**src/rtl/uart_tx_parity.sv**
```systemverilog
// uart_tx_parity: UART transmitter with optional even/odd parity and run-time bit period
module uart_tx_parity #(
  parameter int   WIDTH      = 8,
  parameter logic EVEN       = 1'b0,
  parameter logic ODD        = 1'b1,
  parameter int   PRESCALE_W = 16
) (
  input  logic                  clk,
  input  logic                  rst_n,
  input  logic [WIDTH-1:0]      tx_data,
  input  logic                  tx_valid,
  output logic                  tx_ready,
  input  logic                  par_en,
  input  logic                  par_type,
  input  logic [PRESCALE_W-1:0] prescale,
  output logic                  tx_out,
  output logic                  busy
);
  localparam int IW = WIDTH > 1 ? $clog2(WIDTH) : 1;
  localparam logic [2:0] IDLE   = 3'd0;
  localparam logic [2:0] START  = 3'd1;
  localparam logic [2:0] DATA   = 3'd2;
  localparam logic [2:0] PARITY = 3'd3;
  localparam logic [2:0] STOP   = 3'd4;
  logic [2:0]            state;
  logic [PRESCALE_W-1:0] cnt;
  logic [PRESCALE_W-1:0] pr_q;
  logic [IW-1:0]         bit_idx;
  logic [WIDTH-1:0]      sh;
  logic                  par_en_q;
  logic                  par_q;
  logic                  tx_q;
  logic                  last_cycle;
  logic                  accept;
  logic                  par_calc;
  always_comb begin
    last_cycle = cnt == pr_q - 1'b1;
    tx_ready   = state == IDLE || (state == STOP && last_cycle);
    accept     = tx_valid && tx_ready;
    busy       = state != IDLE;
    tx_out     = tx_q;
    par_calc   = par_type == EVEN ? ^tx_data : par_type == ODD ? ~^tx_data : ^tx_data;
  end
  always_ff @(posedge clk) begin
    if (!rst_n) begin
      state    <= IDLE;
      cnt      <= '0;
      pr_q     <= '0;
      bit_idx  <= '0;
      sh       <= '0;
      par_en_q <= 1'b0;
      par_q    <= 1'b0;
      tx_q     <= 1'b1;
    end else begin
      if (accept) begin
        sh       <= tx_data;
        par_en_q <= par_en;
        par_q    <= par_calc;
        pr_q     <= prescale == '0 ? PRESCALE_W'(1) : prescale;
      end
      cnt <= (state == IDLE || last_cycle) ? '0 : cnt + 1'b1;
      case (state)
        IDLE: if (accept) begin
          state <= START;
          tx_q  <= 1'b0;
        end
        START: if (last_cycle) begin
          state        <= DATA;
          bit_idx      <= '0;
          {sh, tx_q}   <= {1'b0, sh};
        end
        DATA: if (last_cycle) begin
          if (bit_idx == IW'(WIDTH - 1)) begin
            state <= par_en_q ? PARITY : STOP;
            tx_q  <= par_en_q ? par_q : 1'b1;
          end else begin
            bit_idx    <= bit_idx + 1'b1;
            {sh, tx_q} <= {1'b0, sh};
          end
        end
        PARITY: if (last_cycle) begin
          state <= STOP;
          tx_q  <= 1'b1;
        end
        STOP: if (last_cycle) begin
          state <= accept ? START : IDLE;
          tx_q  <= !accept;
        end
        default: begin
          state <= IDLE;
          tx_q  <= 1'b1;
        end
      endcase
    end
  end
endmodule

```
**config.mk**
```make
export PLATFORM = asap7
export DESIGN_NAME = uart_tx_parity
export DESIGN_NICKNAME = d
export VERILOG_FILES = /design/src/rtl/uart_tx_parity.sv
export SDC_FILE = /design/constraint.sdc
export NUM_CORES = 1
export LEC_CHECK = 0
export ABC_AREA = 1
export ABC_CLOCK_PERIOD_IN_PS = 1054
export BUFFER_PORTS_ARGS = -buffer_cell BUFx2_ASAP7_75t_R
export CAP_MARGIN = 20
export CORE_MARGIN = 1.5
export CORE_UTILIZATION = 29
export CORNER = WC
export DETAILED_ROUTE_END_ITERATION = 12
export HOLD_SLACK_MARGIN = 6.0
export PLACE_DENSITY = 0.54
export SLEW_MARGIN = 20
export SYNTH_ARGS = -nofsm -noshare
export SYNTH_HDL_FRONTEND = slang
export SYNTH_SLANG_ARGS = --single-unit
export TNS_END_PERCENT = 5
```
**constraint.sdc**
```tcl
# times in ps, capacitances in fF
create_clock -name clk -period 1054 [get_ports clk]
set_input_delay 105.4 -clock clk [delete_from_list [all_inputs] [get_ports clk]]
set_output_delay 105.4 -clock clk [all_outputs]
set_load 2 [all_outputs]
```
* After elaboration in Yosys (flattened, before gate mapping)
Cells that the tools add are included.
Storage, ports and cells: register bits after elaboration 49, input bits 29, output and inout port bits 3, word-level logic and storage cells 68
Cells by class: $add $sub $neg 3, equality and inequality tests 13, mux-type cells 28, bitwise gates (word level) 1, reductions and logical operators 15
Operators with widths (count):
- two-way mux 8 bit | 4
- two-way mux 3 bit | 10
- adder 16 x 1 -> 16 bit (second input constant) | 1
- == test 16 bit | 1
- zero test 16 bit | 1
- two-way mux 16 bit | 1
- one-hot mux 8 bit (2 select lines) | 1
- subtractor 16 x 1 -> 16 bit (second input constant) | 1
- one-hot mux 3 bit (5 select lines) | 1
- inequality test 2 bit (second input constant) | 7
- two-way mux 1 bit | 9
- XNOR reduction 8 bit | 1
- XOR reduction 8 bit | 1
- == test 3 x 2 -> 1 bit (second input constant) | 2
- == test 3 bit (second input constant) | 2
- one-hot mux 3 bit (2 select lines) | 1
- AND reduction 6 bit | 1
- one-hot mux 1 bit (5 select lines) | 1
- AND reduction 5 bit | 1
- AND reduction 4 bit | 1
- adder 3 x 1 -> 3 bit (second input constant) | 1
- == test 3 x 1 -> 1 bit (second input constant) | 1
- zero test 3 bit | 1
- nonzero test 3 bit | 1
- other kinds (6) | 8

* Longest topological paths before layout
Gate-level depths: netlist (run 1).
depth in word-level cells 9, depth in mapped cells 15, mapped depth without buffers 14

* Worst setup path after synthesis (run 1)
No wires, ideal clock.
kind register to register, from reg pr_q[2], to reg sh[0], setup time 29.9 ps, arrival 561.6 ps, slack 462.5 ps, stages on the path, launching flop included 15, period minus slack after synthesis 591.5 ps, cell sequence DFFHQNx1 -> NAND2x1 -> NOR2x2 -> NAND2x2 -> NOR2x2 -> NOR2x1 -> NOR3x1 -> OAI21x1 -> NOR2x2 -> NAND2x2 -> AOI21x1 -> BUFx6f -> AOI21x1 -> NAND2x1 -> AOI21x1
Between the ends: longest elaborated chain between the ends 9, elaborated cells between the ends (all ways) 10, classes of those cells add/sub: 1; eq/ne: 1; mux: 5; reduce/logical: 3
RTL lines:
- start, declared | RTL line 27 | logic [PRESCALE_W-1:0] pr_q;
- start signal, assigned | RTL line 59 | pr_q <= prescale == '0 ? PRESCALE_W'(1) : prescale;
- subtractor 16 x 1 -> 16 bit * | RTL line 37 | last_cycle = cnt == pr_q - 1'b1;
- == test 16 bit * | RTL line 37
- logical AND 1 bit | RTL line 38 | tx_ready = state == IDLE || (state == STOP && last_cycle);
- logical OR 1 bit | RTL line 38
- logical AND 1 bit | RTL line 39 | accept = tx_valid && tx_ready;
- two-way mux 8 bit | RTL line 55 | if (accept) begin
- two-way mux 8 bit | RTL line 73 | if (bit_idx == IW'(WIDTH - 1)) begin
- two-way mux 8 bit | RTL line 72 | DATA: if (last_cycle) begin
- one-hot mux 8 bit (2 select lines) * | RTL line 62 | case (state)
- end signal, assigned | RTL line 56 | sh <= tx_data;
- end signal, assigned | RTL line 70 | {sh, tx_q} <= {1'b0, sh};
- end signal, assigned | RTL line 78 | {sh, tx_q} <= {1'b0, sh};
- end, declared | RTL line 29 | logic [WIDTH-1:0] sh;
Mark *: on every way between the ends. The rest lies on a longest branch, timed or not. A chain may end at the register's enable or synchronous reset.

* Worst setup path after layout (run 1)
from reg pr_q[1], to out tx_ready
Between the ends: longest elaborated chain between the ends 4
RTL lines:
- subtractor 16 x 1 -> 16 bit | RTL line 37
- == test 16 bit | RTL line 37
- logical AND 1 bit | RTL line 38
- logical OR 1 bit | RTL line 38
- end, declared | RTL line 12 | output logic tx_ready,
Every way passes these cells.

==> results of run 1 <==
[cell type report]
| cell class | instances | area share, % |
|---|---|---|
| Timing Repair Buffer | 35 | 5.20 |
| Multi-Input combinational cell | 286 | 57.3 |
| Clock inverter | 1 | 0.134 |
| Clock buffer | 7 | 1.29 |
| Sequential cell | 49 | 26.3 |
| Inverter | 59 | 4.77 |
| Tap cell | 94 | 5.04 |
[stage by stage]
stage	hold WS [ps]	cell area (sq um)	power [mW]	setup WS, ps
2_1_floorplan	93.7	49.3	0.175	463
5_1_grt	42.3	54.4	0.214	208
6_report	47.8	54.4	0.205	246
3_3_place_gp	98.4	53.2	0.184	315
4_1_cts	44.8	53.9	0.206	237
3_5_place_dp	98.6	53.2	0.185	311
[worst paths after layout]
check | start | endpoint | slack (ps) | cells after the start
setup reg to reg | pr_q[1] | sh[5] | 313 | 13
hold reg to reg | par_q | par_q | 99 | 2
setup / recovery | pr_q[1] | tx_ready | 246 | 11
hold / removal | tx_data[7] | sh[7] | 48 | 3
[tightest hold or removal path, stage by stage]
cell and delay (ps):
BUFx2 26, INVx1 14, AOI21x1 14
[state kept, by name (all words and copies together) (netlist names)]
register / flops
cnt: 16
par_en_q: 1
par_q: 1
tx_out: 1
bit_idx: 3
state: 3
sh: 8
pr_q: 16
[power groups by stage]
stage	clock, mW	combinational [mW]	sequential [mW]
after detailed placement	0	0.117	0.0678
after floorplan	0	0.109	0.0652
after global placement	0	0.116	0.0678
final	0.0231	0.116	0.0657
after global routing	0.0248	0.123	0.0666
after CTS	0.0238	0.117	0.0658
[metal layers]
layer	routed length, um	global-route usage (%)	share of wire (%)
M3	410	8.26	48
M7	0	0	0
M2	384	9.62	45
M6	0	0	0
M4	52	1.40	6.0
M5	14	0.904	1.6
[kinds of logic (layout without fill, tap and decap cells)]
group	Yosys count	count (layout)	synth area share, %
buf+inv	74	102	7.92
simple gates	163	163	33.2
compound gates	95	95	20.8
xor+xnor	28	28	9.13
flops	49	49	29.0
[placed cells by master (no fill, tap or decap), drive strengths merged]
master	netlist	routed
OA211	1	1
OR3	6	6
AO21	27	27
OA21	3	3
XOR2	25	25
NAND3	14	14
NOR3	6	6
OR5	2	2
OAI21	15	15
AOI21	49	49
AND2	11	11
BUF	15	42
DFFHQN	49	49
NOR2	39	39
NAND2	61	61
AND3	23	23
XNOR2	3	3
INV	59	60
OR4	1	1
==> impl_metrics.json, run 1 <==
{
  "root_buffer": "BUFx4",
  "drtAntennaViolNets": 0,
  "clkSlewWorstSetupHoldPaths_ps": 42,
  "grt_remaining_overflow": 0,
  "worst_pin_slew_ps": 215,
  "swShare_pct": 44.3,
  "yosysTopAreaCell": "DFFHQNx1",
  "pwr-share-comb_pct": 56.6,
  "place_hpwl_um": 694,
  "rsz0062_at_grt": "no",
  "final_util_pct": 32.9,
  "critical_path_buf_inv_count": 1,
  "cts_buffers": 5,
  "multi_input_area_sq_um": 31.1,
  "syn_inst": 409,
  "fin_skew_ps": 5.18,
  "p_leak_nw": 581,
  "crit_path_start_kind": "flop",
  "period_share_pct": 76.7,
  "num_antenna_cells": 0,
  "dieArea_sq_um": 257,
  "yosysMostFrequentCell": "INVx1",
  "vias": 3155,
  "async_reset_ff_share_pct": 0,
  "route.detailed.wl_per_inst_um": 1.62,
  "h-tree-depth": 2,
  "clk_latency_ps": 84,
  "grt_first_pass_wirelength_mm": 1.44,
  "via_per_inst": 5.94,
  "synthesis.area_sq_um": 49.3,
  "die_width_um": 16.0,
  "status": "finished, final reports clean",
  "seq_area_frac_synth_pct": 29.0,
  "cts_resized": 0,
  "critPathKind": "flop to output pin",
  "hp-class": "input port to flop",
  "die_y_um": 16.0,
  "ir_worst_vdd_mv": 0.812,
  "wl_um": 861,
  "worstSetupEndpointType": "output pin",
  "critPathMaxStageDelay_ps": 126,
  "synth_area_per_cell_sq_um": 0.121,
  "maxSlewViolCount": 0,
  "synthToLayoutAreaGrowth_pct": 10.2,
  "synthFlopType": "DFFHQNx1",
  "clock-sinks": 49,
  "cp.arrival_ps": 703,
  "pin_count": 32,
  "fmax_ghz": 1.24,
  "syn_nets": 438,
  "drv_cap": 0,
  "clock_path_buffers": 2,
  "dp_cells": 521,
  "synth_top_area_share_pct": 29.0,
  "min_period_ps": 808,
  "nets": 465,
  "firstDrtPassIters": 4,
  "pwr-share-clk_pct": 11.3,
  "critPathRequiredTime_ps": 949,
  "regArea_sq_um": 14.3,
  "power_density_nw_per_um2": 3770,
  "ys_ff_latch": 49,
  "yosysUniqueCellTypes": 25,
  "synth.area.top_cells": "DFFHQNx1 29%, AOI21x1 12%, NAND2x1 9.9%",
  "yosys_warnings": 1,
  "drc": 0,
  "postCtsHoldBufs": 0,
  "grt_max_degree": 27,
  "drive_above_1_share_pct": 22.0,
  "tns_ps": 0,
  "hold_viol_final": 0,
  "grt_usage_pct": 4.17,
  "rows": 47,
  "crit_family": "simple AND/OR/NAND/NOR gates",
  "drtIter0Drc": 51,
  "internal-power_mw": 0.114,
  "fill_cells": 787,
  "fin_cells": 531,
  "cp_max_fo": 20,
  "cts_tree": "done",
  "grt_pass1_vias": 3093,
  "postCtsSetupBuffers": 0,
  "globalplace.congestion": 0.538,
  "initial_core_util_pct": 29.9,
  "relSlewSlack_pct": 32.9,
  "seqPwrFrac_pct": 32.1,
  "synthTopCellsByCount": "59 x INVx1, 56 x NAND2x1, 49 x AOI21x1, 49 x DFFHQNx1, 34 x NOR2x1",
  "setup_violations": 0,
  "coreArea_sq_um": 165,
  "path_cells": "NAND2x2 > NOR2x2 > NAND2x2 > NOR2x2 > XOR2x1 > NOR2x1 > OAI21x1 > NOR2x2 > NAND2x2 > AOI21x1 > BUFx2",
  "port_buffers": 31,
  "crit_path_top_delay_cell": "DFFHQNx1",
  "p_sw_mw": 0.0907
}
(Power assumes the default switching activity.)
==> run 2: changes to the inputs <==
Settings changed: ABC_CLOCK_PERIOD_IN_PS 1054 to 675, PLACE_DENSITY 0.54 to 0.55.
Clock period 1054 ps to 675 ps, I/O delays scaled along.
==> impl_metrics.json, run 2 (synthesized netlist as in run 1, its figures left out) <==
{
  "globalplace.congestion": 0.541,
  "cts_tree": "done",
  "fmax_ghz": 1.54,
  "coreArea_sq_um": 165,
  "hp-class": "input port to flop",
  "critPathRequiredTime_ps": 608,
  "nets": 476,
  "drc": 0,
  "vias": 3245,
  "wl_um": 887,
  "initial_core_util_pct": 29.9,
  "hold_viol_final": 0,
  "fill_cells": 773,
  "dp_cells": 530,
  "clkSlewWorstSetupHoldPaths_ps": 44,
  "final_common_cell": "INVx1",
  "worstSetupEndpointType": "output pin",
  "period_share_pct": 96.2,
  "clock-sinks": 49,
  "setup_violations": 0,
  "via_per_inst": 6.00,
  "h-tree-depth": 2,
  "drtIter0Drc": 27,
  "cp_max_fo": 5,
  "port_buffers": 31,
  "final_cell_area_sq_um": 55.4,
  "pin_count": 32,
  "whs_ps": 11.2,
  "fin_cells": 541,
  "clock_path_buffers": 2,
  "firstDrtPassIters": 3,
  "relSlewSlack_pct": 49.7,
  "route.detailed.wl_per_inst_um": 1.64,
  "grt_remaining_overflow": 0,
  "grt_first_pass_wirelength_mm": 1.47,
  "synthToLayoutAreaGrowth_pct": 12.3,
  "cp.arrival_ps": 582,
  "rows": 47,
  "grt_max_degree": 21,
  "grt_usage_pct": 4.25,
  "num_antenna_cells": 0,
  "drtAntennaViolNets": 0,
  "multi_input_area_sq_um": 31.2,
  "power_density_nw_per_um2": 6060,
  "die_y_um": 16.0,
  "drv_cap": 0,
  "final_cell_mix": "58 x INVx1, 55 x NAND2x1, 49 x AOI21x1, 49 x DFFHQNx1, 43 x BUFx2",
  "maxSlewViolCount": 0,
  "worst_pin_slew_ps": 161,
  "setup_slack_ps": 25.3,
  "status": "finished, final reports clean",
  "largestRegisters": "cnt (16), pr_q (16), sh (8)",
  "place_hpwl_um": 721,
  "grt_pass1_vias": 3073,
  "dieArea_sq_um": 257,
  "crit_path_start_kind": "flop",
  "p_leak_nw": 604,
  "drive_above_1_share_pct": 23.9,
  "regArea_sq_um": 14.3,
  "dpl_cell_area_sq_um": 54.0,
  "cts_buffers": 5,
  "min_period_ps": 650,
  "tns_ps": 0,
  "clk_latency_ps": 85,
  "root_buffer": "BUFx4",
  "critPathKind": "flop to output pin",
  "fin_skew_ps": 6.20,
  "die_width_um": 16.0,
  "ir_worst_vdd_mv": 1.30,
  "pre_cts_ws_ps": 42.2
}
-- run 2: changes by cell type in the layout (fill, tap and decap cells not counted) --
cell and change:
BUFx10 -2, BUFx2 +10, BUFx24 +1, BUFx6f +2, INVx3 -1, NAND2x1 -1, NAND2x2 +1
-- run 2: report_power, final --
group | leakage (nW) | total (mW) | internal [mW] | switching, mW
combinational | 454 | 0.190 | 0.0790 | 0.111
clock | 20.0 | 0.0463 | 0.0243 | 0.0220
sequential | 129 | 0.0993 | 0.0878 | 0.0113
total | 604 | 0.336 | 0.191 | 0.144
-- run 2: through the flow --
stage,util [%],power [mW]
after floorplan,-,0.272
after global placement,32.7,0.291
after detailed placement,32.7,0.292
after CTS,33.3,0.336
after global routing,33.5,0.350
final,33.5,0.336
-- run 2: critical path: stages, from the launching register on --
cell and delay (ps):
DFFHQNx1 101, NAND2x1 44, NOR2x2 37, NAND2x1 46
NOR2x2 35, XOR2x1 44, NOR2x1 22, OAI21x1 24
NOR2x2 34, NAND2x2 23, AOI21x1 39, BUFx2 46
-- run 2: cell type report --
type | instances | area share [%]
timing repair buffer | 46 | 6.34
multi-input combinational | 286 | 56.3
tap | 94 | 4.95
sequential | 49 | 25.8
inverter | 59 | 4.69
clock buffer | 7 | 1.92
-- run 2: final timing paths --
kind / from / to / slack, ps / depth (start not counted)
setup / recovery: pr_q[9] / tx_ready / 25 / 11
setup reg to reg: pr_q[9] / cnt[15] / 53 / 12
hold reg to reg: par_q / par_q / 98 / 2
hold / removal: tx_data[7] / sh[7] / 11 / 3
-- run 2: metal layers --
layer | track usage, % | vias to the layer above | wire length, um
M1 | - | 1378 | -
M2 | 10.1 | 1758 | 404
M3 | 8.39 | 92 | 425
M4 | 1.22 | 17 | 44
M5 | 0.810 | 0 | 12
M6 | 0 | 0 | 0
M7 | 0 | - | 0
-- run 2: timing repair --
action / in CTS / in global routing
setup endpoints to repair: 0 / 1
setup buffers: 0 / 4
hold buffers: 0 / 0
resized for setup: 0 / 1
==> run 3: changes to the inputs <==
Settings changed: CORE_UTILIZATION 29 to 45, PLACE_DENSITY 0.55 to 0.74.
==> impl_metrics.json, run 3 (synthesized netlist as in run 1, its figures left out) <==
{
  "crit_path_start": "pr_q[9]",
  "ir_worst_vdd_mv": 1.81,
  "cp_max_fo": 4,
  "crit_path_start_kind": "flop",
  "grt_remaining_overflow": 0,
  "dieArea_sq_um": 181,
  "die_width_um": 13.5,
  "firstDrtPassIters": 2,
  "cts_tree": "done",
  "pin_count": 32,
  "min_path_cells": 3,
  "cts_buffers": 5,
  "hold_path.startpoint": "rst_n",
  "nets": 504,
  "worstSetupEndpointType": "output pin",
  "globalplace.congestion": 0.560,
  "relSlewSlack_pct": 48.1,
  "rsz0062_at_grt": "no",
  "largestRegisters": "cnt (16), pr_q (16), sh (8)",
  "fin_cells": 552,
  "grt_usage_pct": 5.69,
  "maxSlewViolCount": 0,
  "r2r-start": "pr_q[9]",
  "h-tree-depth": 2,
  "grt_first_pass_wirelength_mm": 1.37,
  "period_share_pct": 94.8,
  "synthToLayoutAreaGrowth_pct": 15.2,
  "tns_ps": 0,
  "critPathRequiredTime_ps": 608,
  "wl_um": 833,
  "hold_viol_final": 0,
  "via_per_inst": 6.11,
  "min_to": "state[2]",
  "whs_ps": 15.7,
  "final_common_cell": "BUFx2",
  "clock_path_buffers": 2,
  "route.detailed.wl_per_inst_um": 1.51,
  "clk_latency_ps": 89,
  "drv_cap": 0,
  "worstRegToRegCells": 15,
  "fmax_ghz": 1.56,
  "worst_pin_slew_ps": 166,
  "hp-class": "input port to flop",
  "coreArea_sq_um": 107,
  "status": "finished, final reports clean",
  "initial_core_util_pct": 46.1,
  "timing.rr.end": "sh[1]",
  "rows": 38,
  "drtAntennaViolNets": 0,
  "grt_max_degree": 27,
  "pre_cts_ws_ps": 37.4,
  "die_y_um": 13.5,
  "min_period_ps": 640,
  "drc": 0,
  "setup_slack_ps": 34.9,
  "clock-sinks": 49,
  "grt_pass1_vias": 3134,
  "fill_cells": 507,
  "place_hpwl_um": 657,
  "clkSlewWorstSetupHoldPaths_ps": 70,
  "port_buffers": 31,
  "setup_violations": 0,
  "critPathKind": "flop to output pin",
  "final_cell_mix": "77 x BUFx2, 58 x INVx1, 54 x NAND2x1, 49 x AOI21x1, 49 x DFFHQNx1",
  "drtIter0Drc": 57,
  "rrSetupSlack_ps": 55,
  "power_density_nw_per_um2": 5940,
  "drive_above_1_share_pct": 28.8,
  "regArea_sq_um": 14.3,
  "cp.arrival_ps": 573,
  "p_leak_nw": 626,
  "dp_cells": 510,
  "root_buffer": "BUFx2",
  "multi_input_area_sq_um": 31.2,
  "fin_skew_ps": 10.8,
  "num_antenna_cells": 0,
  "vias": 3372
}
run 3: cell count changes in the layout (fill, tap and decap cells not counted):
cell / change
NAND2x1: -1
NAND2x2: +1
BUFx6f: -1
BUFx4: -5
BUFx2: +34
INVx3: +1
run 3: metal layers:
layer / vias up / global-route usage, % / wire length (um)
M5: 0 / 1.33 / 21
M7: - / 0 / 0
M6: 0 / 0 / 0
M4: 23 / 2.16 / 57
M2: 1797 / 12.1 / 342
M3: 117 / 11.9 / 411
M1: 1435 / - / -
run 3: how the worst max path moves through the flow:
stage | depth (start not counted) | endpoint | slack [ps]
6_report | 12 | tx_ready | 35
5_1_grt | 12 | tx_ready | 6
4_1_cts | 11 | tx_ready | 2
3_5_place_dp | 12 | cnt[15] | 37
3_3_place_gp | 12 | cnt[15] | 52
2_1_floorplan | 14 | sh[0] | 84
run 3: worst max-delay path, stage by stage, from the launching register on:
cell and delay, ps:
DFFHQNx1 106, NAND2x1 43, BUFx2 39, NOR2x1 30
INVx1 37, NOR3x1 33, OAI21x1 23, NAND2x1 20
OAI21x1 20, NOR2x2 34, NAND2x2 29, AOI21x1 24
BUFx2 45
run 3: per-stage QoR:
| stage | util, % | power [mW] | instance area, sq um |
|---|---|---|---|
| global route | 53.1 | 0.350 | 56.8 |
| floorplan | - | 0.272 | 49.3 |
| global placement | 49.8 | 0.287 | 53.2 |
| CTS | 52.2 | 0.332 | 55.8 |
| detailed placement | 49.8 | 0.289 | 53.2 |
| finish | 53.1 | 0.338 | 56.8 |
run 3: layout make-up:
type | count | area share [%]
multi-input cells | 286 | 55.0
flip-flops and latches | 49 | 25.1
repair buffers | 74 | 9.65
inverters | 59 | 4.57
well taps | 76 | 3.90
clock buffers | 7 | 1.62
clock inverters | 1 | 0.128
run 3: power by group:
group	internal, mW	switching [mW]	leakage, nW	total, mW
logic	0.0830	0.112	479	0.195
registers	0.0880	0.0115	129	0.0996
clock network	0.0203	0.0224	17.6	0.0427
total	0.191	0.146	626	0.338
run 3: timing repair:
item                       4_1_cts  5_1_grt
pin swaps                        0        3
gates cloned                     0        0
hold buffers                    19        6
gates resized for setup          0        2
setup endpoints to repair        1        1
setup buffers                    3        6
hold endpoints to repair        19        6
